This run uses the IHP SG13G2 PDK with a modified .lib file. The gates' delay, capacitance and power values were changed, so the results differ from those of the original IHP SG13G2. The other PDK files (.lef, .gds, wire RC) are unchanged.

$ cat config.mk
export PLATFORM = ihp-sg13g2
export DESIGN_NAME = debug_step_ctrl
export DESIGN_NICKNAME = d
export VERILOG_FILES = /design/src/rtl/debug_pkg.sv /design/src/rtl/input_debouncer.sv /design/src/rtl/debug_step_ctrl.sv
export SDC_FILE = /design/constraint.sdc
export NUM_CORES = 1
export LEC_CHECK = 0
export ABC_AREA = 1
export BUFFER_PORTS_ARGS = -buffer_cell sg13g2_buf_2
export CAP_MARGIN = 10
export CORE_UTILIZATION = 45
export CTS_CLUSTER_DIAMETER = 200
export CTS_CLUSTER_SIZE = 4
export DETAILED_ROUTE_END_ITERATION = 16
export LIB_FILES = /design/modified/sg13g2_stdcell_typ_1p20V_25C.lib
export PLACE_DENSITY = 0.63
export SYNTH_ARGS = -nofsm -noshare
export SYNTH_HDL_FRONTEND = slang
export SYNTH_SLANG_ARGS = --single-unit
$ cat constraint.sdc
create_clock -name CLK_CPU -period 2.65 [get_ports CLK_CPU]
set_input_delay 0.265 -clock CLK_CPU [delete_from_list [all_inputs] [get_ports CLK_CPU]]
set_output_delay 0.265 -clock CLK_CPU [all_outputs]
set_load 0.03 [all_outputs]
$ cat src/rtl/debug_pkg.sv
// Shared types and default widths for the debug input conditioner and stall generator.
package debug_pkg;

    typedef enum logic [1:0] {
        DBG_RUN   = 2'd0,
        DBG_STEP  = 2'd1,
        DBG_BURST = 2'd2,
        DBG_DIV   = 2'd3
    } dbg_mode_t;

    localparam int DEB_W_DEF  = 14;
    localparam int STEP_W_DEF = 8;

endpackage

$ cat src/rtl/input_debouncer.sv
// One conditioned board input: 2-FF synchroniser, stability counter, debounced level
// and registered edge pulses that trail the debounced level by one cycle.
module input_debouncer
    import debug_pkg::*;
#(
    parameter int   DEB_W   = DEB_W_DEF,
    parameter logic RST_VAL = 1'b1
) (
    input  logic CLK_CPU,
    input  logic resetn,
    input  logic raw_in,
    output logic deb_out,
    output logic rise_evt,
    output logic fall_evt
);

    localparam logic [DEB_W-1:0] DEB_MAX = '1;

    logic             sync1_q, sync1_d;
    logic             sync2_q, sync2_d;
    logic             prev_q, prev_d;
    logic [DEB_W-1:0] cnt_q, cnt_d;
    logic             deb_q, deb_d;
    logic             deb_dly_q, deb_dly_d;
    logic             rise_q, rise_d;
    logic             fall_q, fall_d;

    always_comb begin
        sync1_d = raw_in;
        sync2_d = sync1_q;
        prev_d  = sync2_q;
        if (sync2_q != prev_q) begin
            cnt_d = DEB_MAX;
        end else if (cnt_q == '0) begin
            cnt_d = '0;
        end else begin
            cnt_d = cnt_q - 1'b1;
        end
        // prev_q rather than sync2_q: a change arriving while the counter idles at 0
        // must not slip through before it has been timed.
        deb_d     = (cnt_q == '0) ? prev_q : deb_q;
        deb_dly_d = deb_q;
        rise_d    = deb_q & ~deb_dly_q;
        fall_d    = ~deb_q & deb_dly_q;
    end

    always_ff @(posedge CLK_CPU) begin
        if (!resetn) begin
            sync1_q   <= RST_VAL;
            sync2_q   <= RST_VAL;
            prev_q    <= RST_VAL;
            cnt_q     <= DEB_MAX;
            deb_q     <= RST_VAL;
            deb_dly_q <= RST_VAL;
            rise_q    <= 1'b0;
            fall_q    <= 1'b0;
        end else begin
            sync1_q   <= sync1_d;
            sync2_q   <= sync2_d;
            prev_q    <= prev_d;
            cnt_q     <= cnt_d;
            deb_q     <= deb_d;
            deb_dly_q <= deb_dly_d;
            rise_q    <= rise_d;
            fall_q    <= fall_d;
        end
    end

    assign deb_out  = deb_q;
    assign rise_evt = rise_q;
    assign fall_evt = fall_q;

endmodule

$ cat src/rtl/debug_step_ctrl.sv
// Board input conditioning plus CPU debug-stall generation (run / step / burst / divided run).
//   mode      | meaning
//   DBG_RUN   | CPU free-runs, stall_debug held 0
//   DBG_STEP  | stalled; one release cycle after each step press
//   DBG_BURST | stalled; step press releases max(burst_len,1) cycles, busy while releasing
//   DBG_DIV   | one release cycle every div_max+1 cycles
module debug_step_ctrl
    import debug_pkg::*;
#(
    parameter int              N_CH    = 9,
    parameter int              DEB_W   = DEB_W_DEF,
    parameter int              STEP_CH = 8,
    parameter int              STEP_W  = STEP_W_DEF,
    parameter int              DIV_W   = 10,
    parameter logic [N_CH-1:0] RST_VAL = {N_CH{1'b1}}
) (
    input  logic              CLK_CPU,
    input  logic              resetn,
    input  logic [N_CH-1:0]   raw_in,
    input  logic [1:0]        mode,
    input  logic [STEP_W-1:0] burst_len,
    input  logic [DIV_W-1:0]  div_max,
    output logic [N_CH-1:0]   deb_out,
    output logic [N_CH-1:0]   rise_evt,
    output logic [N_CH-1:0]   fall_evt,
    output logic              stall_debug,
    output logic              busy
);

    for (genvar i = 0; i < N_CH; i++) begin : g_ch
        input_debouncer #(
            .DEB_W   (DEB_W),
            .RST_VAL (RST_VAL[i])
        ) u_deb (
            .CLK_CPU  (CLK_CPU),
            .resetn   (resetn),
            .raw_in   (raw_in[i]),
            .deb_out  (deb_out[i]),
            .rise_evt (rise_evt[i]),
            .fall_evt (fall_evt[i])
        );
    end

    dbg_mode_t         mode_in;
    dbg_mode_t         mode_q, mode_d;
    logic              stall_q, stall_d;
    logic              busy_q, busy_d;
    logic [STEP_W-1:0] burst_cnt_q, burst_cnt_d;
    logic [DIV_W-1:0]  div_cnt_q, div_cnt_d;
    logic              mode_chg;
    logic              step_press;

    assign mode_in  = dbg_mode_t'(mode);
    assign mode_chg = (mode_in != mode_q);
    // A press coinciding with a mode change is dropped.
    assign step_press = fall_evt[STEP_CH] & ~mode_chg;

    always_comb begin
        mode_d      = mode_in;
        stall_d     = 1'b1;
        busy_d      = 1'b0;
        burst_cnt_d = '0;
        div_cnt_d   = '0;
        case (mode_in)
            DBG_RUN: begin
                stall_d = 1'b0;
            end
            DBG_STEP: begin
                stall_d = ~step_press;
            end
            DBG_BURST: begin
                // burst_cnt holds the release cycles remaining after the current one.
                if (mode_chg) begin
                    stall_d = 1'b1;
                end else if (busy_q) begin
                    if (burst_cnt_q != '0) begin
                        busy_d      = 1'b1;
                        stall_d     = 1'b0;
                        burst_cnt_d = burst_cnt_q - 1'b1;
                    end
                end else if (step_press) begin
                    busy_d      = 1'b1;
                    stall_d     = 1'b0;
                    burst_cnt_d = (burst_len == '0) ? '0 : burst_len - 1'b1;
                end
            end
            DBG_DIV: begin
                if (!mode_chg && (div_cnt_q < div_max)) begin
                    div_cnt_d = div_cnt_q + 1'b1;
                end
                stall_d = (div_cnt_d != div_max);
            end
            default: begin
                stall_d = 1'b1;
            end
        endcase
    end

    always_ff @(posedge CLK_CPU) begin
        if (!resetn) begin
            mode_q      <= DBG_RUN;
            stall_q     <= 1'b1;
            busy_q      <= 1'b0;
            burst_cnt_q <= '0;
            div_cnt_q   <= '0;
        end else begin
            mode_q      <= mode_d;
            stall_q     <= stall_d;
            busy_q      <= busy_d;
            burst_cnt_q <= burst_cnt_d;
            div_cnt_q   <= div_cnt_d;
        end
    end

    assign stall_debug = stall_q;
    assign busy        = busy_q;

endmodule
$ cat ihp-sg13g2_excerpts/config.mk
# Some lines of ihp-sg13g2/config.mk
# A value set with ?= is a default, which the design's own settings replace.
export DONT_USE_CELLS += \
sg13g2_lgcp_1 \
sg13g2_sighold \
sg13g2_slgcp_1 \
sg13g2_dfrbp_2
export IO_PLACER_V ?= Metal2
export IO_PLACER_H ?= Metal3
export MIN_ROUTING_LAYER    ?= Metal2
export MAX_ROUTING_LAYER    ?= Metal5
$ cat ihp-sg13g2_excerpts/tech.lef
# Some lines of ihp-sg13g2/lef/sg13g2_tech.lef
LAYER Metal1
  TYPE ROUTING ;
  DIRECTION HORIZONTAL ;
  PITCH 0.42 ;
  WIDTH 0.16 ;
END Metal1
LAYER Metal2
  TYPE ROUTING ;
  DIRECTION VERTICAL ;
  PITCH 0.48 ;
  WIDTH 0.20 ;
END Metal2
LAYER Metal3
  TYPE ROUTING ;
  DIRECTION HORIZONTAL ;
  PITCH 0.42 ;
  WIDTH 0.20 ;
END Metal3
LAYER Metal4
  TYPE ROUTING ;
  DIRECTION VERTICAL ;
  PITCH 0.48 ;
  WIDTH 0.20 ;
END Metal4
LAYER Metal5
  TYPE ROUTING ;
  DIRECTION HORIZONTAL ;
  PITCH 0.42 ;
  WIDTH 0.20 ;
END Metal5
# Some lines of ihp-sg13g2/lef/sg13g2_stdcell.lef
SITE CoreSite
  CLASS CORE ;
  SIZE 0.48 BY 3.78 ;
END CoreSite
$ cat ihp-sg13g2_excerpts/setRC.tcl
# Some lines of ihp-sg13g2/setRC.tcl
# kohm/um and pF/um, for estimates until the routed wires are extracted.
set_layer_rc -layer Metal2 -resistance 2.53519E-03 -capacitance 1.69121E-04
set_layer_rc -layer Metal3 -resistance 1.54329E-03 -capacitance 1.82832E-04
set_layer_rc -layer Metal4 -resistance 6.31424E-04 -capacitance 1.66454E-04
set_layer_rc -layer Metal5 -resistance 6.84051E-04 -capacitance 8.57431E-05
set_wire_rc -signal -resistance 2.07259E-03 -capacitance 1.73072E-04
set_wire_rc -clock -resistance 2.48603E-03 -capacitance 1.44812E-04
$ cat ihp-sg13g2_excerpts/modified/cells.lib
/* Modified .lib (not the original IHP SG13G2 values) */
/* Excerpt of the modified library that the flow read. Cells: for some kinds of gate, the type with
   the most instances after synthesis of run 1. It also covers part of the worst setup path after
   layout of run 1. Some of that path's arcs have their delay table, with only the index points near
   the path's slews and loads. Where several tables fit an arc's edges, the slowest sets its delay;
   tables that set no delay on this path are left out. Further tables are examples, with their first
   few index points only. Other cells, attributes and tables are omitted. */
/* /design/modified/sg13g2_stdcell_typ_1p20V_25C.lib (modified) */
library (sg13g2_stdcell_typ_1p20V_25C) {
  delay_model : table_lookup;
  capacitive_load_unit (1,pf);
  leakage_power_unit : "1pW";
  time_unit : "1ns";
  voltage_unit : "1V";
  nom_voltage : 1.2;
  power_lut_template (POWER_7x7ds1) {
    variable_1 : input_transition_time;
    variable_2 : total_output_net_capacitance;
  }
  lu_table_template (TIMING_DELAY_7x7ds1) {
    variable_1 : input_net_transition;
    variable_2 : total_output_net_capacitance;
  }
  power_lut_template (passive_POWER_7x1ds1) {
    variable_1 : input_transition_time;
  }
  cell (sg13g2_a21oi_1) {
    area : 9.072;
    cell_leakage_power : 108.753;
    pin (Y) {
      direction : "output";
      function : "!((A1*A2)+B1)";
      max_capacitance : 0.3;
      timing () {
        related_pin : "A1";
        timing_sense : negative_unate;
        timing_type : combinational;
        cell_rise (TIMING_DELAY_7x7ds1) {
          index_1 ("0.0186, 0.0966, 0.174");
          index_2 ("0.001, 0.0234");
          values ( \
            "0.0295534, 0.112583", \
            "0.0457681, 0.133032", \
            "0.0546441, 0.150225" \
          );
        }
      }
    }
    pin (A1) {
      direction : "input";
      capacitance : 0.00262211;
    }
    pin (A2) {
      direction : "input";
      capacitance : 0.00265306;
    }
    pin (B1) {
      direction : "input";
      capacitance : 0.00250411;
    }
  }
  cell (sg13g2_and2_1) {
    area : 9.072;
    cell_leakage_power : 123.849;
    pin (X) {
      direction : "output";
      function : "(A*B)";
      max_capacitance : 0.3;
      timing () {
        related_pin : "A";
        timing_sense : positive_unate;
        timing_type : combinational;
        cell_rise (TIMING_DELAY_7x7ds1) {
          index_1 ("0.0186, 0.0966, 0.174");
          index_2 ("0.001, 0.0234");
          values ( \
            "0.0556899, 0.113469", \
            "0.0827292, 0.141326", \
            "0.100473, 0.159764" \
          );
        }
      }
    }
    pin (A) {
      direction : "input";
      capacitance : 0.00183064;
    }
    pin (B) {
      direction : "input";
      capacitance : 0.00182601;
    }
  }
  cell (sg13g2_buf_1) {
    area : 7.2576;
    cell_leakage_power : 163.269;
    pin (X) {
      direction : "output";
      function : "A";
      max_capacitance : 0.3;
      timing () {
        related_pin : "A";
        timing_sense : positive_unate;
        timing_type : combinational;
        cell_rise (TIMING_DELAY_7x7ds1) {
          index_1 ("0.0186, 0.0966");
          index_2 ("0.039, 0.0648");
          values ( \
            "0.120757, 0.175422", \
            "0.146585, 0.201164" \
          );
        }
      }
    }
    pin (A) {
      direction : "input";
      capacitance : 0.00156174;
    }
  }
  cell (sg13g2_dfrbpq_1) {
    area : 48.9888;
    cell_leakage_power : 500.306;
    pin (Q) {
      direction : "output";
      function : "IQ";
      max_capacitance : 0.3;
      timing () {
        related_pin : "CLK";
        timing_sense : non_unate;
        timing_type : rising_edge;
        cell_fall (TIMING_DELAY_7x7ds1) {
          index_1 ("0.0186, 0.0966");
          index_2 ("0.001, 0.0234");
          values ( \
            "0.0987424, 0.133836", \
            "0.122812, 0.157986" \
          );
        }
      }
    }
    pin (CLK) {
      direction : "input";
      capacitance : 0.00213265;
      internal_power () {
        rise_power (passive_POWER_7x1ds1) {
          index_1 ("0.0186, 0.0966");
          values ( \
            "0.00950025, 0.00916803" \
          );
        }
      }
    }
    pin (D) {
      direction : "input";
      capacitance : 0.00109311;
    }
    pin (RESET_B) {
      direction : "input";
      capacitance : 0.00391673;
    }
    ff (IQ,IQN) {
      clear : "RESET_B'";
      clocked_on : "CLK";
      next_state : "D";
    }
  }
  cell (sg13g2_inv_1) {
    area : 5.4432;
    cell_leakage_power : 71.1936;
    pin (Y) {
      direction : "output";
      function : "!(A)";
      max_capacitance : 0.3;
    }
    pin (A) {
      direction : "input";
      capacitance : 0.0028101;
    }
  }
  cell (sg13g2_inv_2) {
    area : 7.2576;
    pin (Y) {
      direction : "output";
      function : "!(A)";
      max_capacitance : 0.6;
      timing () {
        related_pin : "A";
        timing_sense : negative_unate;
        timing_type : combinational;
        cell_fall (TIMING_DELAY_7x7ds1) {
          index_1 ("0.0966, 0.174");
          index_2 ("0.001, 0.0468");
          values ( \
            "0.0311385, 0.106697", \
            "0.0390956, 0.137583" \
          );
        }
      }
    }
    pin (A) {
      direction : "input";
      capacitance : 0.00556138;
    }
  }
  cell (sg13g2_nand2_1) {
    area : 7.2576;
    cell_leakage_power : 106.432;
    pin (Y) {
      direction : "output";
      function : "!(A*B)";
      max_capacitance : 0.3;
      internal_power () {
        related_pin : "B";
        rise_power (POWER_7x7ds1) {
          index_1 ("0.0186, 0.0966");
          index_2 ("0.001, 0.0234, 0.039");
          values ( \
            "0.00166879, 0.00179501, 0.0017739", \
            "0.00153828, 0.00167855, 0.001683" \
          );
        }
      }
    }
    pin (A) {
      direction : "input";
      capacitance : 0.001847;
    }
    pin (B) {
      direction : "input";
      capacitance : 0.001906;
    }
  }
  cell (sg13g2_nand3_1) {
    area : 9.072;
    pin (Y) {
      direction : "output";
      function : "!(A*B*C)";
      max_capacitance : 0.3;
      timing () {
        related_pin : "A";
        timing_sense : negative_unate;
        timing_type : combinational;
        cell_fall (TIMING_DELAY_7x7ds1) {
          index_1 ("0.0186, 0.0966");
          index_2 ("0.001, 0.0234, 0.039");
          values ( \
            "0.0351437, 0.144194, 0.218645", \
            "0.0555365, 0.173665, 0.248539" \
          );
        }
      }
    }
    pin (A) {
      direction : "input";
      capacitance : 0.00184305;
    }
    pin (B) {
      direction : "input";
      capacitance : 0.00192607;
    }
    pin (C) {
      direction : "input";
      capacitance : 0.00190667;
    }
  }
  cell (sg13g2_nor2_2) {
    area : 10.8864;
    cell_leakage_power : 154.251;
    pin (Y) {
      direction : "output";
      function : "!(A+B)";
      max_capacitance : 0.3;
      timing () {
        related_pin : "A";
        timing_sense : negative_unate;
        timing_type : combinational;
        cell_rise (TIMING_DELAY_7x7ds1) {
          index_1 ("0.0186, 0.0966");
          index_2 ("0.001, 0.0234, 0.039");
          values ( \
            "0.0382128, 0.103017, 0.147013", \
            "0.0608463, 0.132791, 0.177559" \
          );
        }
      }
    }
    pin (A) {
      direction : "input";
      capacitance : 0.00545512;
    }
    pin (B) {
      direction : "input";
      capacitance : 0.00526806;
    }
  }
  cell (sg13g2_o21ai_1) {
    area : 9.072;
    cell_leakage_power : 138.038;
    pin (Y) {
      direction : "output";
      function : "!((A1+A2)*B1)";
      max_capacitance : 0.3;
      timing () {
        related_pin : "B1";
        timing_sense : negative_unate;
        timing_type : combinational;
        when : "(!A1 * A2)";
        cell_rise (TIMING_DELAY_7x7ds1) {
          index_1 ("0.0186, 0.0966");
          index_2 ("0.001, 0.0234, 0.039");
          values ( \
            "0.0188721, 0.0747814, 0.112429", \
            "0.0359942, 0.106024, 0.14449" \
          );
        }
      }
      internal_power () {
        related_pin : "B1";
        rise_power (POWER_7x7ds1) {
          index_1 ("0.0186, 0.0966");
          index_2 ("0.001, 0.0234, 0.039");
          values ( \
            "0.00238207, 0.00310443, 0.00309371", \
            "0.00216635, 0.00277245, 0.00282726" \
          );
        }
      }
    }
    pin (A1) {
      direction : "input";
      capacitance : 0.00316926;
    }
    pin (A2) {
      direction : "input";
      capacitance : 0.00314016;
    }
    pin (B1) {
      direction : "input";
      capacitance : 0.00301705;
    }
  }
  cell (sg13g2_or2_1) {
    area : 9.072;
    cell_leakage_power : 176.938;
    pin (X) {
      direction : "output";
      function : "(A+B)";
      max_capacitance : 0.3;
      timing () {
        related_pin : "B";
        timing_sense : positive_unate;
        timing_type : combinational;
        cell_fall (TIMING_DELAY_7x7ds1) {
          index_1 ("0.0186, 0.0966");
          index_2 ("0.001, 0.0234, 0.039");
          values ( \
            "0.0610716, 0.107064, 0.132522", \
            "0.0837637, 0.130371, 0.156059" \
          );
        }
      }
    }
    pin (A) {
      direction : "input";
      capacitance : 0.00241938;
    }
    pin (B) {
      direction : "input";
      capacitance : 0.00225118;
    }
  }
  cell (sg13g2_tiehi) {
    area : 7.2576;
    cell_leakage_power : 82.4539;
    pin (L_HI) {
      direction : "output";
      function : "1";
    }
  }
  cell (sg13g2_xnor2_1) {
    area : 14.5152;
    cell_leakage_power : 192.819;
    pin (Y) {
      direction : "output";
      function : "!(A^B)";
      max_capacitance : 0.3;
      timing () {
        related_pin : "A";
        timing_sense : non_unate;
        timing_type : combinational;
        cell_rise (TIMING_DELAY_7x7ds1) {
          index_1 ("0.0186, 0.0966, 0.174");
          index_2 ("0.001, 0.0234");
          values ( \
            "0.0516763, 0.177094", \
            "0.0778409, 0.207654", \
            "0.0940948, 0.234049" \
          );
        }
      }
    }
    pin (A) {
      direction : "input";
      capacitance : 0.00556557;
    }
    pin (B) {
      direction : "input";
      capacitance : 0.00503743;
    }
  }
}
The following results are with the modified .lib, not the original.
* After elaboration in Yosys (flattened, before gate mapping)
Index checks and enable logic that the tools add are counted.
** Cells by class
- Eq/ne operators :: 14
- Add/subtract/negate cells :: 12
- Bitwise gates (word level) :: 41
- Multiply operators :: 0
- Magnitude comparators :: 1
- Div/mod/pow operators :: 0
- Reductions and logical operators :: 25
- Shift operators :: 0
- Multiplexer cells :: 23
** Operator list (count)
- $logic_not 14->1 :: 9
- $mux 14 :: 9
- $sub 14x1->14 const B :: 9
- $mux 8 :: 4
- $not 1->1 :: 22
- $mux 10 :: 2
- $and 1x1->1 :: 19
- $reduce_or 2->1 :: 9
- $sub 8x1->8 const B :: 2
- $add 10x1->10 const B :: 1
- $lt 10x10->1 :: 1
- $ne 10x10->1 :: 1
- $ne 1x1->1 :: 9
- $logic_not 8->1 :: 1
- $reduce_bool 8->1 :: 1
- $mux 1 :: 7
- $eq 2x2->1 const B :: 2
- $pmux 1 s4 :: 1
- $reduce_or 3->1 :: 1
- $eq 2x1->1 const B :: 1
- $logic_not 2->1 :: 1
- $ne 2x2->1 :: 1
- $reduce_and 2->1 :: 1
- $logic_and 1x1->1 :: 1
- $logic_not 1->1 :: 1
** Storage, ports and cells
- Memory bits (writable) :: 0
- Input bits :: 31
- Memory bits (read-only) :: 0
- Bits in latches :: 0
- Output and inout port bits :: 29
- Register bits after elaboration :: 211
- Memories :: 0
- Logic and storage cells :: 193

* Logic depth before layout (Yosys ltp)
Gate-level depths: netlist of run 1.
- Depth in word-level cells :: 7
- Depth in mapped cells :: 20
- Mapped depth without buffers :: 19

* Modules after synthesis
From an unflattened synthesis of run 1, not the netlist that was laid out.
** Unflattened totals
- Cells, all modules :: 1169
- Area total of the unflattened synthesis :: 18399.6 um^2
** Modules (own cells, without submodules)
- input_debouncer :: instances 9, area each 1727.3 um^2, sequential area each 1028.8 um^2, cells each 103
- debug_step_ctrl :: instances 1, area each 2853.9 um^2, sequential area each 1077.8 um^2, cells each 242

* Worst setup path before layout of run 1
OpenSTA, ideal clock, no wires.
- Kind :: input to register
- From :: in mode[0]
- To :: reg stall_q, in the netlist stall_debug
- Arrival time :: 1.042 ns
- Buffers on the path :: 4
- Path slack :: 1.533 ns
- Cell stages on the path :: 15
- Library setup time :: 0.074 ns
- Required time :: 2.576 ns
- Path through :: buf_1 > xnor2_1 > and2_1 > buf_1 > o21ai_1 > a21oi_1 > buf_1 > buf_1 > nand3_1 > nand2_1 > nand3_1 > nor2_1 > nand2_1 > nand2_1 > nand2_1
** Between the ends
- Cells in the longest elaborated chain, start to end :: 7
- Elaborated cells between the ends (all ways) :: 17
- Classes of those cells :: 5 x eq/ne; 6 x mux; 3 x bitwise; 3 x reduce/logical
** Ends and longest elaborated chain
- start, declared :: line debug_step_ctrl.sv:20 : input logic [1:0] mode,
- $ne 2x2->1 :: line debug_step_ctrl.sv:54 : assign mode_chg = (mode_in != mode_q);
- $logic_not 1->1 / $not 1->1 (equally long branches) :: line debug_step_ctrl.sv:88, debug_step_ctrl.sv:56
- $logic_and 1x1->1 / $and 1x1->1 (equally long branches) :: line debug_step_ctrl.sv:88, debug_step_ctrl.sv:56
- $mux 10 / $mux 1 (equally long branches) :: line debug_step_ctrl.sv:88, debug_step_ctrl.sv:81
- $mux 10 / $mux 1 (equally long branches) :: line debug_step_ctrl.sv:64, debug_step_ctrl.sv:75
- $ne 10x10->1 / $mux 1 (equally long branches) :: line debug_step_ctrl.sv:91, debug_step_ctrl.sv:73
- $pmux 1 s4 * :: line debug_step_ctrl.sv:64 : case (mode_in)
- end signal, assigned :: line debug_step_ctrl.sv:108 : stall_q <= stall_d;
- end, declared :: line debug_step_ctrl.sv:46 : logic stall_q, stall_d;
Every way passes the cells marked *; elsewhere a longest branch is shown, timed or not. The select of a mux whose other input is x is not followed.
A chain may end at the register's enable or synchronous reset.

* Worst setup path after layout of run 1
- From :: reg g_ch[8].u_deb.cnt_q[0]
- To :: reg g_ch[8].u_deb.cnt_q[9]
** Between the ends
- Cells in the longest elaborated chain, start to end :: 2
- Elaborated cells between the ends (all ways) :: 3
- Classes of those cells :: 1 x add/sub; 1 x mux; 1 x reduce/logical
** Ends and longest elaborated chain
- start, declared :: line input_debouncer.sv:22 : logic [DEB_W-1:0] cnt_q, cnt_d;
- start signal, assigned :: line input_debouncer.sv:61 : cnt_q <= cnt_d;
- $sub 14x1->14 / $logic_not 14->1 (equally long branches) :: line input_debouncer.sv:37, input_debouncer.sv:34
- $mux 14 * :: line input_debouncer.sv:34 : end else if (cnt_q == '0) begin
Every way passes the cells marked *; elsewhere a longest branch is shown, timed or not.

* The excerpt's cells in the synthesized netlist of run 1
** Instances and area
- dfrbpq_1 :: count 211, area 10336.6 um^2
- inv_1 :: count 175, area 952.6 um^2
- nand2_1 :: count 157, area 1139.4 um^2
- o21ai_1 :: count 132, area 1197.5 um^2
- a21oi_1 :: count 73, area 662.3 um^2
- buf_1 :: count 54, area 391.9 um^2
- nor2_2 :: count 46, area 500.8 um^2
- xnor2_1 :: count 32, area 464.5 um^2
- nand3_1 :: count 32, area 290.3 um^2
- and2_1 :: count 19, area 172.4 um^2
- or2_1 :: count 18, area 163.3 um^2
- inv_2 :: count 10, area 72.6 um^2
- tiehi :: count 1, area 7.3 um^2
- other types (12) :: count 166, area 1841.4 um^2
- all cells :: count 1126, area 18192.7 um^2

* Worst setup path after layout of run 1, arc by arc
Loads are pin plus wire capacitance. Wire resistance can move a delay away from a plain table lookup.
** Start of the path
- Kind :: register to register
- Launch clock arrival :: 0.2026 ns
** Arcs
- dfrbpq_1 :: timing arc CLK to Q, edge in and out rise to fall, wire delay to the input 0.0000 ns, input transition 0.0141 ns, fanout 3, load 0.0142 pF, cell delay 0.1180 ns
- nor2_2 :: timing arc A to Y, edge in and out fall to rise, wire delay to the input 0.0001 ns, input transition 0.0332 ns, fanout 4, load 0.0198 pF, cell delay 0.0977 ns
- nand3_1 :: timing arc A to Y, edge in and out rise to fall, wire delay to the input 0.0003 ns, input transition 0.0938 ns, fanout 2, load 0.0062 pF, cell delay 0.0822 ns
- inv_1 :: timing arc A to Y, edge in and out fall to rise, wire delay to the input 0.0000 ns, input transition 0.0668 ns, fanout 2, load 0.0081 pF, cell delay 0.0523 ns
- nand2b_2 :: timing arc B to Y, edge in and out rise to fall, wire delay to the input 0.0000 ns, input transition 0.0437 ns, fanout 3, load 0.0106 pF, cell delay 0.0455 ns
- or2_1 :: timing arc B to X, edge in and out fall to fall, wire delay to the input 0.0001 ns, input transition 0.0373 ns, fanout 3, load 0.0150 pF, cell delay 0.0952 ns
- nor2_2 :: timing arc B to Y, edge in and out fall to rise, wire delay to the input 0.0001 ns, input transition 0.0442 ns, fanout 2, load 0.0102 pF, cell delay 0.0656 ns
- nand2_2 :: timing arc A to Y, edge in and out rise to fall, wire delay to the input 0.0001 ns, input transition 0.0596 ns, fanout 2, load 0.0058 pF, cell delay 0.0404 ns
- or2_1 :: timing arc B to X, edge in and out fall to fall, wire delay to the input 0.0000 ns, input transition 0.0292 ns, fanout 3, load 0.0130 pF, cell delay 0.0889 ns
- nor2_2 :: timing arc B to Y, edge in and out fall to rise, wire delay to the input 0.0001 ns, input transition 0.0400 ns, fanout 3, load 0.0141 pF, cell delay 0.0764 ns
- nand2b_2 :: timing arc B to Y, edge in and out rise to fall, wire delay to the input 0.0001 ns, input transition 0.0737 ns, fanout 3, load 0.0121 pF, cell delay 0.0563 ns
- nor2_2 :: timing arc B to Y, edge in and out fall to rise, wire delay to the input 0.0001 ns, input transition 0.0442 ns, fanout 2, load 0.0086 pF, cell delay 0.0606 ns
- nand2b_2 :: timing arc B to Y, edge in and out rise to fall, wire delay to the input 0.0000 ns, input transition 0.0538 ns, fanout 2, load 0.0106 pF, cell delay 0.0480 ns
- nor2_2 :: timing arc B to Y, edge in and out fall to rise, wire delay to the input 0.0001 ns, input transition 0.0385 ns, fanout 4, load 0.0154 pF, cell delay 0.0797 ns
- buf_1 :: timing arc A to X, edge in and out rise to rise, wire delay to the input 0.0002 ns, input transition 0.0783 ns, fanout 8, load 0.0413 pF, cell delay 0.1450 ns
- inv_2 :: timing arc A to Y, edge in and out rise to fall, wire delay to the input 0.0008 ns, input transition 0.1318 ns, fanout 4, load 0.0184 pF, cell delay 0.0673 ns
- o21ai_1 :: timing arc B1 to Y, edge in and out fall to rise, wire delay to the input 0.0002 ns, input transition 0.0485 ns, fanout 1, load 0.0035 pF, cell delay 0.0322 ns
- nand2_1 :: timing arc A to Y, edge in and out rise to fall, wire delay to the input 0.0000 ns, input transition 0.0509 ns, fanout 1, load 0.0016 pF, cell delay 0.0340 ns
** End of the path
- Arrival time :: 1.4902 ns
- Required time :: 2.7778 ns
- Path slack :: 1.2876 ns

The following results are with the modified .lib, not the original.
==> results of run 1 <==
-- where the power goes --
group	internal, µW	switching [µW]
clock	3310	942
sequential	3470	15.0
combinational	58.1	109
-- cell families after synthesis --
family                 count (synthesis)  synth area share [%]
AO/OA/AOI/OAI                        212                  10.6
AND/OR/NAND/NOR                      411                  20.1
other                                  1                0.0399
flip-flops                           211                  56.8
XOR/XNOR                              43                  3.43
buffers and inverters                248                  8.96
-- state kept, by name, summed over array words and instances (netlist names) --
signal and count:
g_ch.u_deb.deb_dly_q 9, g_ch.u_deb.prev_d 9, g_ch.u_deb.rise_evt 9, g_ch.u_deb.fall_evt 9
div_cnt_q 10, stall_debug 1, mode_q 2, burst_cnt_q 8
busy 1, g_ch.u_deb.sync1_q 9, g_ch.u_deb.prev_q 9, g_ch.u_deb.cnt_q 126
g_ch.u_deb.deb_out 9
-- through the flow --
| step | worst slack (ps) | hold slack (ps) | std cells | utilization [%] | instance area [µm²] |
|---|---|---|---|---|---|
| 6_report | 1290 | 158 | 1432 | 57.5 | 22700 |
| 5_1_grt | 1100 | 138 | 1432 | 57.5 | 22700 |
| 4_1_cts | 1280 | 150 | 1432 | 57.5 | 22700 |
| 3_5_place_dp | 1230 | 157 | 1366 | 50.4 | 19900 |
| 3_3_place_gp | 1230 | 158 | 1366 | 50.4 | 19900 |
| 2_1_floorplan | 1530 | 154 | 1336 | - | 19700 |
-- area by class of cell --
cell class / count / share of cell area, %
inverters: 185 / 4.52
clock buffers: 66 / 12.2
tie cells: 211 / 6.76
flip-flops and latches: 211 / 45.6
repair buffers: 93 / 3.45
multi-input cells: 666 / 27.4
-- metal layers --
layer | routed length (µm) | global-route usage, % | vias up
Metal1 | - | - | 4046
Metal2 | 13800 | 14.9 | 2800
Metal4 | 101 | 0 | 0
Metal3 | 10300 | 9.42 | 30
Metal5 | 0 | 0 | -
-- Yosys cell counts (2+ instances only) --
cell type,instances
o21ai_1,132
a21oi_1,73
nor2b_1,14
inv_1,175
nand3b_1,3
xnor2_1,32
buf_1,54
nand2b_2,27
xor2_1,11
nand4_1,2
or2_1,18
buf_8,9
nor3_1,11
dfrbpq_1,211
nor2_1,25
and2_1,19
nand2_1,157
nand3_1,32
a22oi_1,7
inv_2,10
nand2b_1,48
nand2_2,8
nor2_2,46
-- worst max path at each step --
| stage | to | slack [ps] |
|---|---|---|
| finish | g_ch[8].u_deb.cnt_q[9] | 1290 |
| global route | g_ch[8].u_deb.cnt_q[9] | 1100 |
| CTS | g_ch[8].u_deb.cnt_q[9] | 1280 |
| detailed placement | stall_debug | 1230 |
| global placement | stall_debug | 1230 |
| floorplan | stall_debug | 1530 |
==> out/summary.txt, run 1 <==
Pleak = 1.64 µW
Hold Path Origin = g_ch[7].u_deb.deb_dly_q
Ant. Diodes = 0
Clock transition at path regs = 20 ps
crit-path cells = nor2_2 > nand3_1 > inv_1 > nand2b_2 > or2_1 > nor2_2 > nand2_2 > or2_1 > nor2_2 > nand2b_2 > nor2_2 > nand2b_2 > nor2_2 > buf_1 > inv_2 > o21ai_1 > nand2_1
Worst R2R Setup Slack = 1290 ps
Post-CTS Setup Inserts = 0
crit path launch type = flop
initial antenna violation count = 0
CP Max Fanout = 8
Critical R2R Launch = g_ch[8].u_deb.cnt_q[0]
Via density = 4.80
# IOs = 60
Num CTS Buffers = 62
outcome = complete, no violations
Hold Path Stages = 1
Pwr Density = 349 nW/µm²
Syn Inst Count = 1126
vias post-DR = 6876
fmax = 734 MHz
ANT nets after route = 0
Worst Tran Pin Value = 254 ps
Routed WL = 24200 µm
Worst setup EP type = flop
clk_skew = 4.67 ps
fin crit period = 1360 ps
final count of pins violating max slew = 0
register area = 10300 µm²
Final #Nets = 1461
FF-to-FF path depth = 17
multi-input combinational cell area = 6220 µm²
Clock Tree Root = buf_8
Synth Cell Area = 18200 µm²
Post-CTS Hold Buffers = 0
# setup viols final = 0
Worst Path Required = 2780 ps
die area = 55700 µm²
RePlAce Congestion = 0.498
Mapped Avg Cell Area = 16.2 µm²
hpwl dp = 17600 µm
Area Overhead vs Synth = 24.6%
largest net degree at the start of global routing = 9
Worst Setup SP = g_ch[8].u_deb.cnt_q[0]
Die Y = 236 µm
CP top delay family = simple AND/OR/NAND/NOR gates
Netlist cell types = 25
# rows = 52
Die Wd = 236 µm
core box area = 39400 µm²
share of cells above drive strength 1 = 15.1%
TNS Setup = 0 ps
crit share post-route = 51.4%
ranking of synthesized cells by area = dfrbpq_1 (57%), o21ai_1 (6.6%), nand2_1 (6.3%)
worst endpoint data arrival time = 1490 ps
vias in the first global route = 7125
post-cts gate resize count = 0
hold endpoint = g_ch[7].u_deb.rise_evt
Overall Global Routing Usage = 5.96%
number of fill cells = 2108
#FFs+latches synth = 211
Initial Utilization = 46.1%
clk sinks = 211
synth warn = 1
crit-path most repeated cell = nor2_2
Worst-Skew Late Latency = 210 ps
max-fanout violation count = 0
R2R Path End = g_ch[8].u_deb.cnt_q[9]
total number of H-tree levels = 3
Crit path largest cell delay = 140 ps
max capacitance violation total = 0
Routed WL per cell = 16.9 µm
n_taps = 0
Overflow after GRT = 0
post-synthesis sequential area ratio = 56.8%
CTS max path bufs = 3
Worst Path Buf+Inv = 3
Main synth FF type = dfrbpq_1
critical setup path kind = reg2reg
Critical Path Stages = 17
post-synth top area share = 56.8%
I/O Buffers = 59
Iteration-0 DRC Markers = 232
endpoints failing hold = 0
Worst path slowest cell = buf_1
most frequent cells in the layout = dfrbpq_1 (211), tiehi (211), inv_1 (175), nand2_1 (157), o21ai_1 (132)
first-pass GRT wire length = 40800 µm
CTS tree = done
peak supply drop = 18.7 mV
Synth area leader = dfrbpq_1
RSZ-0062 raised after global routing = false
Slew headroom = 89.9%
# DRC = 0
Pwr Total = 7910 µW
drt pass-1 iters = 4
min-delay worst type = reg2reg
(Power assumes the default switching activity.)
==> run 2: changes to the inputs <==
==> constraint.sdc (replaced) <==
create_clock -name CLK_CPU -period 1.4 [get_ports CLK_CPU]
set_input_delay 0.14 -clock CLK_CPU [delete_from_list [all_inputs] [get_ports CLK_CPU]]
set_output_delay 0.14 -clock CLK_CPU [all_outputs]
set_load 0.03 [all_outputs]
The following results are with the modified .lib, not the original.
==> run 2 against run 1 <==
  * Sequential power is 89% higher
  * Die area stayed put
  * Combinational power is 95% higher
  * Critical path type unchanged
==> out/summary.txt, run 2 (synthesized netlist as in run 1, its figures left out) <==
Routed WL per cell = 17.2 µm
Pwr Total = 15000 µW
CP Max Fanout = 4
I/O Buffers = 59
core box area = 39400 µm²
CTS max path bufs = 3
routed length on Metal2 = 14700 µm
hold endpoint = g_ch[1].u_deb.sync1_q
WL Metal4 = 111 µm
clk_skew = 4.65 ps
max-fanout violation count = 0
die area = 55700 µm²
largest net degree at the start of global routing = 9
clk sinks = 211
internal power = 13000 µW
Overflow after GRT = 0
Die Y = 236 µm
# rows = 52
Crit path largest cell delay = 120 ps
Overall Global Routing Usage = 6.08%
Die Wd = 236 µm
Hold Path Stages = 2
Clock transition at path regs = 20 ps
crit share post-route = 90.9%
post-layout worst setup margin = 128 ps
Initial Utilization = 46.1%
critical setup path kind = reg2reg
dpl cell area = 19900 µm²
# setup viols final = 0
Ant. Diodes = 0
Worst-Skew Late Latency = 210 ps
endpoints failing hold = 0
# DRC = 0
CP top delay family = simple AND/OR/NAND/NOR gates
Worst Path Buf+Inv = 3
peak supply drop = 10.9 mV
max capacitance violation total = 0
Worst Path Required = 1520 ps
number of fill cells = 2095
# IOs = 60
crit path launch type = flop
FF-to-FF path depth = 17
Sw Ratio = 13.6%
Num CTS Buffers = 62
Worst setup EP type = flop
final count of pins violating max slew = 0
ANT nets after route = 0
worst hold slack = 47.7 ps
Worst R2R Setup Slack = 130 ps
Area Overhead vs Synth = 26.2%
TNS Setup = 0 ps
Pleak = 1.61 µW
Routed WL = 25300 µm
Sw Pwr = 2040 µW
Via density = 4.80
Final #Nets = 1497
crit-path cells = nor2_2 > nand3_1 > inv_1 > nand2b_2 > or2_1 > nor2_2 > nand2_2 > or2_1 > nor2_2 > nand2b_2 > nor2_2 > nand2b_2 > nor2_2 > buf_2 > inv_2 > o21ai_1 > nand2_1
fin crit period = 1270 ps
share of cells above drive strength 1 = 15.5%
Hold Path Origin = raw_in[1]
min-delay worst type = in2reg
Slew headroom = 90.9%
Clock Tree Root = buf_8
Clk pwr share = 53.8%
crit-path most repeated cell = nor2_2
worst endpoint data arrival time = 1400 ps
Top reg by flops = g_ch.u_deb.cnt_q
share of power burned in registers = 44.0%
Critical R2R Launch = g_ch[6].u_deb.cnt_q[0]
hpwl dp = 18100 µm
drt pass-1 iters = 4
n_taps = 0
CTS tree = done
RePlAce Congestion = 0.501
largest registers = g_ch.u_deb.cnt_q x126, div_cnt_q x10
Pwr Density = 653 nW/µm²
vias in the first global route = 7224
routed wl Metal3 = 10500 µm
Iteration-0 DRC Markers = 306
post-route cell area = 23000 µm²
fmax = 786 MHz
dpl ws = 70.8 ps
vias post-DR = 7046
R2R Path End = g_ch[6].u_deb.cnt_q[1]
Comb power frac = 2.2%
Post-CTS Hold Buffers = 0
first-pass GRT wire length = 41500 µm
initial antenna violation count = 0
max FFs per register = 126
most frequent cells in the layout = dfrbpq_1 (211), tiehi (211), inv_1 (175), nand2_1 (157), o21ai_1 (132)
Worst path slowest cell = dfrbpq_1
total number of H-tree levels = 3
outcome = complete, no violations
Worst Tran Pin Value = 228 ps
[run 2: area by class of cell]
cell class / instances / area, µm² / share of cell area, %
flip-flops and latches: 211 / 10300 / 45.0
multi-input cells: 666 / 6220 / 27.1
clock buffers: 66 / 2770 / 12.0
tie cells: 211 / 1530 / 6.67
repair buffers: 129 / 1090 / 4.72
inverters: 185 / 1030 / 4.46
[run 2: timing repair]
action / CTS / global route
endpoints found under the setup margin: 0 / 45
gates resized for setup: 0 / 4
setup buffers: 0 / 31
hold endpoints to repair: 0 / 0
[run 2: worst register-to-register path, delay by kind of cell, from the launching register on]
kind	cells	stage delay (ps)
flops	1	120
compound gates	1	40
buf+inv	3	170
simple gates	13	870
[run 2: worst max path at each step]
stage | from | endpoint | slack (ps) | cells past startpoint
floorplan | g_ch[1].u_deb.cnt_q[0] | g_ch[1].u_deb.cnt_q[5] | 310 | 16
global route | g_ch[2].u_deb.cnt_q[0] | g_ch[2].u_deb.cnt_q[8] | -20 | 17
finish | g_ch[6].u_deb.cnt_q[0] | g_ch[6].u_deb.cnt_q[1] | 130 | 17
global placement | g_ch[8].u_deb.cnt_q[0] | g_ch[8].u_deb.cnt_q[5] | 130 | 16
detailed placement | g_ch[6].u_deb.cnt_q[0] | g_ch[6].u_deb.cnt_q[8] | 70 | 16
CTS | g_ch[6].u_deb.cnt_q[0] | g_ch[6].u_deb.cnt_q[8] | 60 | 16
[run 2: stage by stage]
stage	utilization [%]	instances
4_1_cts	57.6	1437
3_3_place_gp	50.6	1371
6_report	58.2	1468
3_5_place_dp	50.6	1371
2_1_floorplan	-	1336
5_1_grt	58.2	1468
[run 2: power by group through the flow]
stage | logic, µW | registers [µW] | clock network, µW
floorplan | 216 | 6620 | 0
global placement | 310 | 6630 | 0
detailed placement | 313 | 6630 | 0
CTS | 316 | 6600 | 8180
global route | 383 | 6610 | 8450
finish | 325 | 6600 | 8070
[run 2: metal layers]
layer	track usage (%)	part of all wire [%]	vias to the layer above
Metal5	0	0	-
Metal1	-	-	4138
Metal2	15.4	58	2862
Metal4	0	0.44	0
Metal3	9.49	42	46
==> run 3: changes to the inputs <==
--- a/config.mk
+++ b/config.mk
@@ -8,12 +8,14 @@
 export ABC_AREA = 1
 export BUFFER_PORTS_ARGS = -buffer_cell sg13g2_buf_2
 export CAP_MARGIN = 10
-export CORE_UTILIZATION = 45
+export CELL_PAD_IN_SITES_DETAIL_PLACEMENT = 0
+export CELL_PAD_IN_SITES_GLOBAL_PLACEMENT = 2
+export CORE_UTILIZATION = 37
 export CTS_CLUSTER_DIAMETER = 200
 export CTS_CLUSTER_SIZE = 4
 export DETAILED_ROUTE_END_ITERATION = 16
 export LIB_FILES = /design/modified/sg13g2_stdcell_typ_1p20V_25C.lib
-export PLACE_DENSITY = 0.63
+export PLACE_DENSITY = 0.77
 export SYNTH_ARGS = -nofsm -noshare
 export SYNTH_HDL_FRONTEND = slang
 export SYNTH_SLANG_ARGS = --single-unit
==> constraint.sdc (replaced) <==
create_clock -name CLK_CPU -period 1.1 [get_ports CLK_CPU]
set_input_delay 0.11 -clock CLK_CPU [delete_from_list [all_inputs] [get_ports CLK_CPU]]
set_output_delay 0.11 -clock CLK_CPU [all_outputs]
set_load 0.03 [all_outputs]
The following results are with the modified .lib, not the original.
==> run 3 against run 2 <==
  * The flow now finishes with violations (setup timing)
  * Worst hold slack lost 15 ps
  * Total power grew 28%
  * Setup slack lost 250 ps
  * Sequential cell count is the same
  * First-iteration DRC count shrank 30%
  * Sequential share of layout area shrank 3.9 points
  * Highest routed layer unchanged
==> out/summary.txt, run 3 (synthesized netlist as in run 1, its figures left out) <==
CTS tree = done
Die Y = 257 µm
initial antenna violation count = 0
Clock Tree Root = buf_8
peak supply drop = 23.0 mV
Iteration-0 DRC Markers = 215
Final #Nets = 1704
Worst R2R Setup Slack = -120 ps
I/O Buffers = 59
FF-to-FF path depth = 21
max capacitance violation total = 0
Routed WL per cell = 17.4 µm
# DRC = 0
n_taps = 0
share of cells above drive strength 1 = 18.8%
Critical Path Stages = 21
RSZ-0062 raised after global routing = true
RePlAce Congestion = 0.470
Num CTS Buffers = 62
first-pass GRT wire length = 45400 µm
Critical Path Sink = g_ch[6].u_deb.cnt_q[4]
Slew headroom = 87.4%
Worst setup EP type = flop
CP top delay family = buffers and inverters
Top reg by flops = g_ch.u_deb.cnt_q
Via density = 4.67
commonest non-fill, non-tap cell in the layout = buf_1
final count of pins violating max slew = 0
violated checks = setup timing
max FFs per register = 126
clk_skew = 4.83 ps
vias in the first global route = 7902
R2R Path End = g_ch[6].u_deb.cnt_q[4]
Pleak = 2.23 µW
# setup viols final = 25
Worst path slowest cell = dfrbpq_1
drt pass-1 iters = 4
core box area = 48500 µm²
Worst Setup SP = g_ch[6].u_deb.cnt_q[0]
CP Max Fanout = 2
Core Util, Final = 51.9%
hpwl dp = 20200 µm
vias post-DR = 7818
Clock transition at path regs = 20 ps
critical setup path kind = reg2reg
largest net degree at the start of global routing = 9
Worst Path Buf+Inv = 16
Crit path largest cell delay = 110 ps
Routed WL = 29200 µm
ANT nets after route = 0
die area = 65900 µm²
post-layout worst setup margin = -125 ps
Initial Utilization = 37.5%
Worst-Skew Late Latency = 210 ps
Ant. Diodes = 0
Critical R2R Launch = g_ch[6].u_deb.cnt_q[0]
Overall Global Routing Usage = 5.65%
endpoints failing hold = 0
largest registers = g_ch.u_deb.cnt_q x126, div_cnt_q x10
Hold Path Stages = 3
min-delay worst type = in2reg
total number of H-tree levels = 3
Worst Path Required = 1230 ps
fmax = 816 MHz
most frequent cells in the layout = buf_1 (231), tiehi (211), dfrbpq_1 (205), inv_1 (171), nand2_1 (142)
number of fill cells = 2843
dpl cell area = 20900 µm²
# rows = 58
Worst Tran Pin Value = 315 ps
Overflow after GRT = 0
worst endpoint data arrival time = 1360 ps
max-fanout violation count = 0
outcome = complete, but fails checks
CTS max path bufs = 3
crit-path cells = nor2_2 > nand3_1 > buf_1 > buf_1 > buf_1 > buf_1 > buf_1 > buf_1 > buf_1 > buf_1 > buf_1 > buf_1 > buf_1 > buf_1 > buf_1 > buf_1 > buf_1 > buf_1 > nand2_2 > a21oi_2 > nand2b_1
# IOs = 60
Area Overhead vs Synth = 38.4%
fin crit period = 1220 ps
Pwr Density = 764 nW/µm²
crit path launch type = flop
post-route cell area = 25200 µm²
crit share post-route = 111%
Die Wd = 257 µm
crit-path most repeated cell = buf_1
clk sinks = 211
==> run 3: how the worst min path moves through the flow <==
stage                                  from                      to  slack [ps]
finish                         burst_len[7]          burst_cnt_q[7]          30
global route                   burst_len[7]          burst_cnt_q[7]           6
CTS                               raw_in[5]   g_ch[5].u_deb.sync1_q           2
detailed placement  g_ch[6].u_deb.deb_dly_q  g_ch[6].u_deb.rise_evt         160
global placement    g_ch[8].u_deb.deb_dly_q  g_ch[8].u_deb.rise_evt         160
floorplan           g_ch[0].u_deb.deb_dly_q  g_ch[0].u_deb.rise_evt         150
==> run 3: layout make-up <==
class	instances	area (µm²)	area share (%)
Multi-Input combinational cell	666	6470	25.7
Sequential cell	211	10300	41.1
Inverter	185	1080	4.29
Clock buffer	66	2770	11.0
Timing Repair Buffer	336	2990	11.9
Tie cell	211	1530	6.08
==> run 3: what timing repair did <==
item                                    in CTS  in global routing
hold buffers                                 0                  8
pin swaps                                    1                 43
endpoints found under the hold margin        0                  8
gates resized for setup                      2                118
setup buffers                                4                105
endpoints found under the setup margin      14                116
==> run 3: report_power, final <==
group / internal (µW) / switching [µW] / total [µW]
clock network: 7980 / 2350 / 10300
logic: 206 / 293 / 499
registers: 8370 / 32.6 / 8410
==> run 3: stage by stage <==
step	TNS, ps	instances	setup WS, ps	hold slack, ps	power, µW
after floorplan	0	1336	12.2	154	8710
after global placement	-89.1	1497	-85.9	158	8870
after detailed placement	-171	1497	-71.4	161	8870
after CTS	-40.2	1567	-11.6	2.10	19300
after global routing	-8930	1675	-174	6.12	19900
final	-465	1675	-125	32.2	19200
==> run 3: metal layers <==
layer	vias to the layer above	wire length [µm]	global-route usage (%)
Metal4	0	191	0
Metal1	4558	-	-
Metal3	52	12100	9.06
Metal2	3208	16900	14.0
Metal5	-	0	0
==> run 3: worst min-delay path, stage by stage <==
cell and delay, ps:
buf_2 50, nand3b_1 30, a21oi_1 30
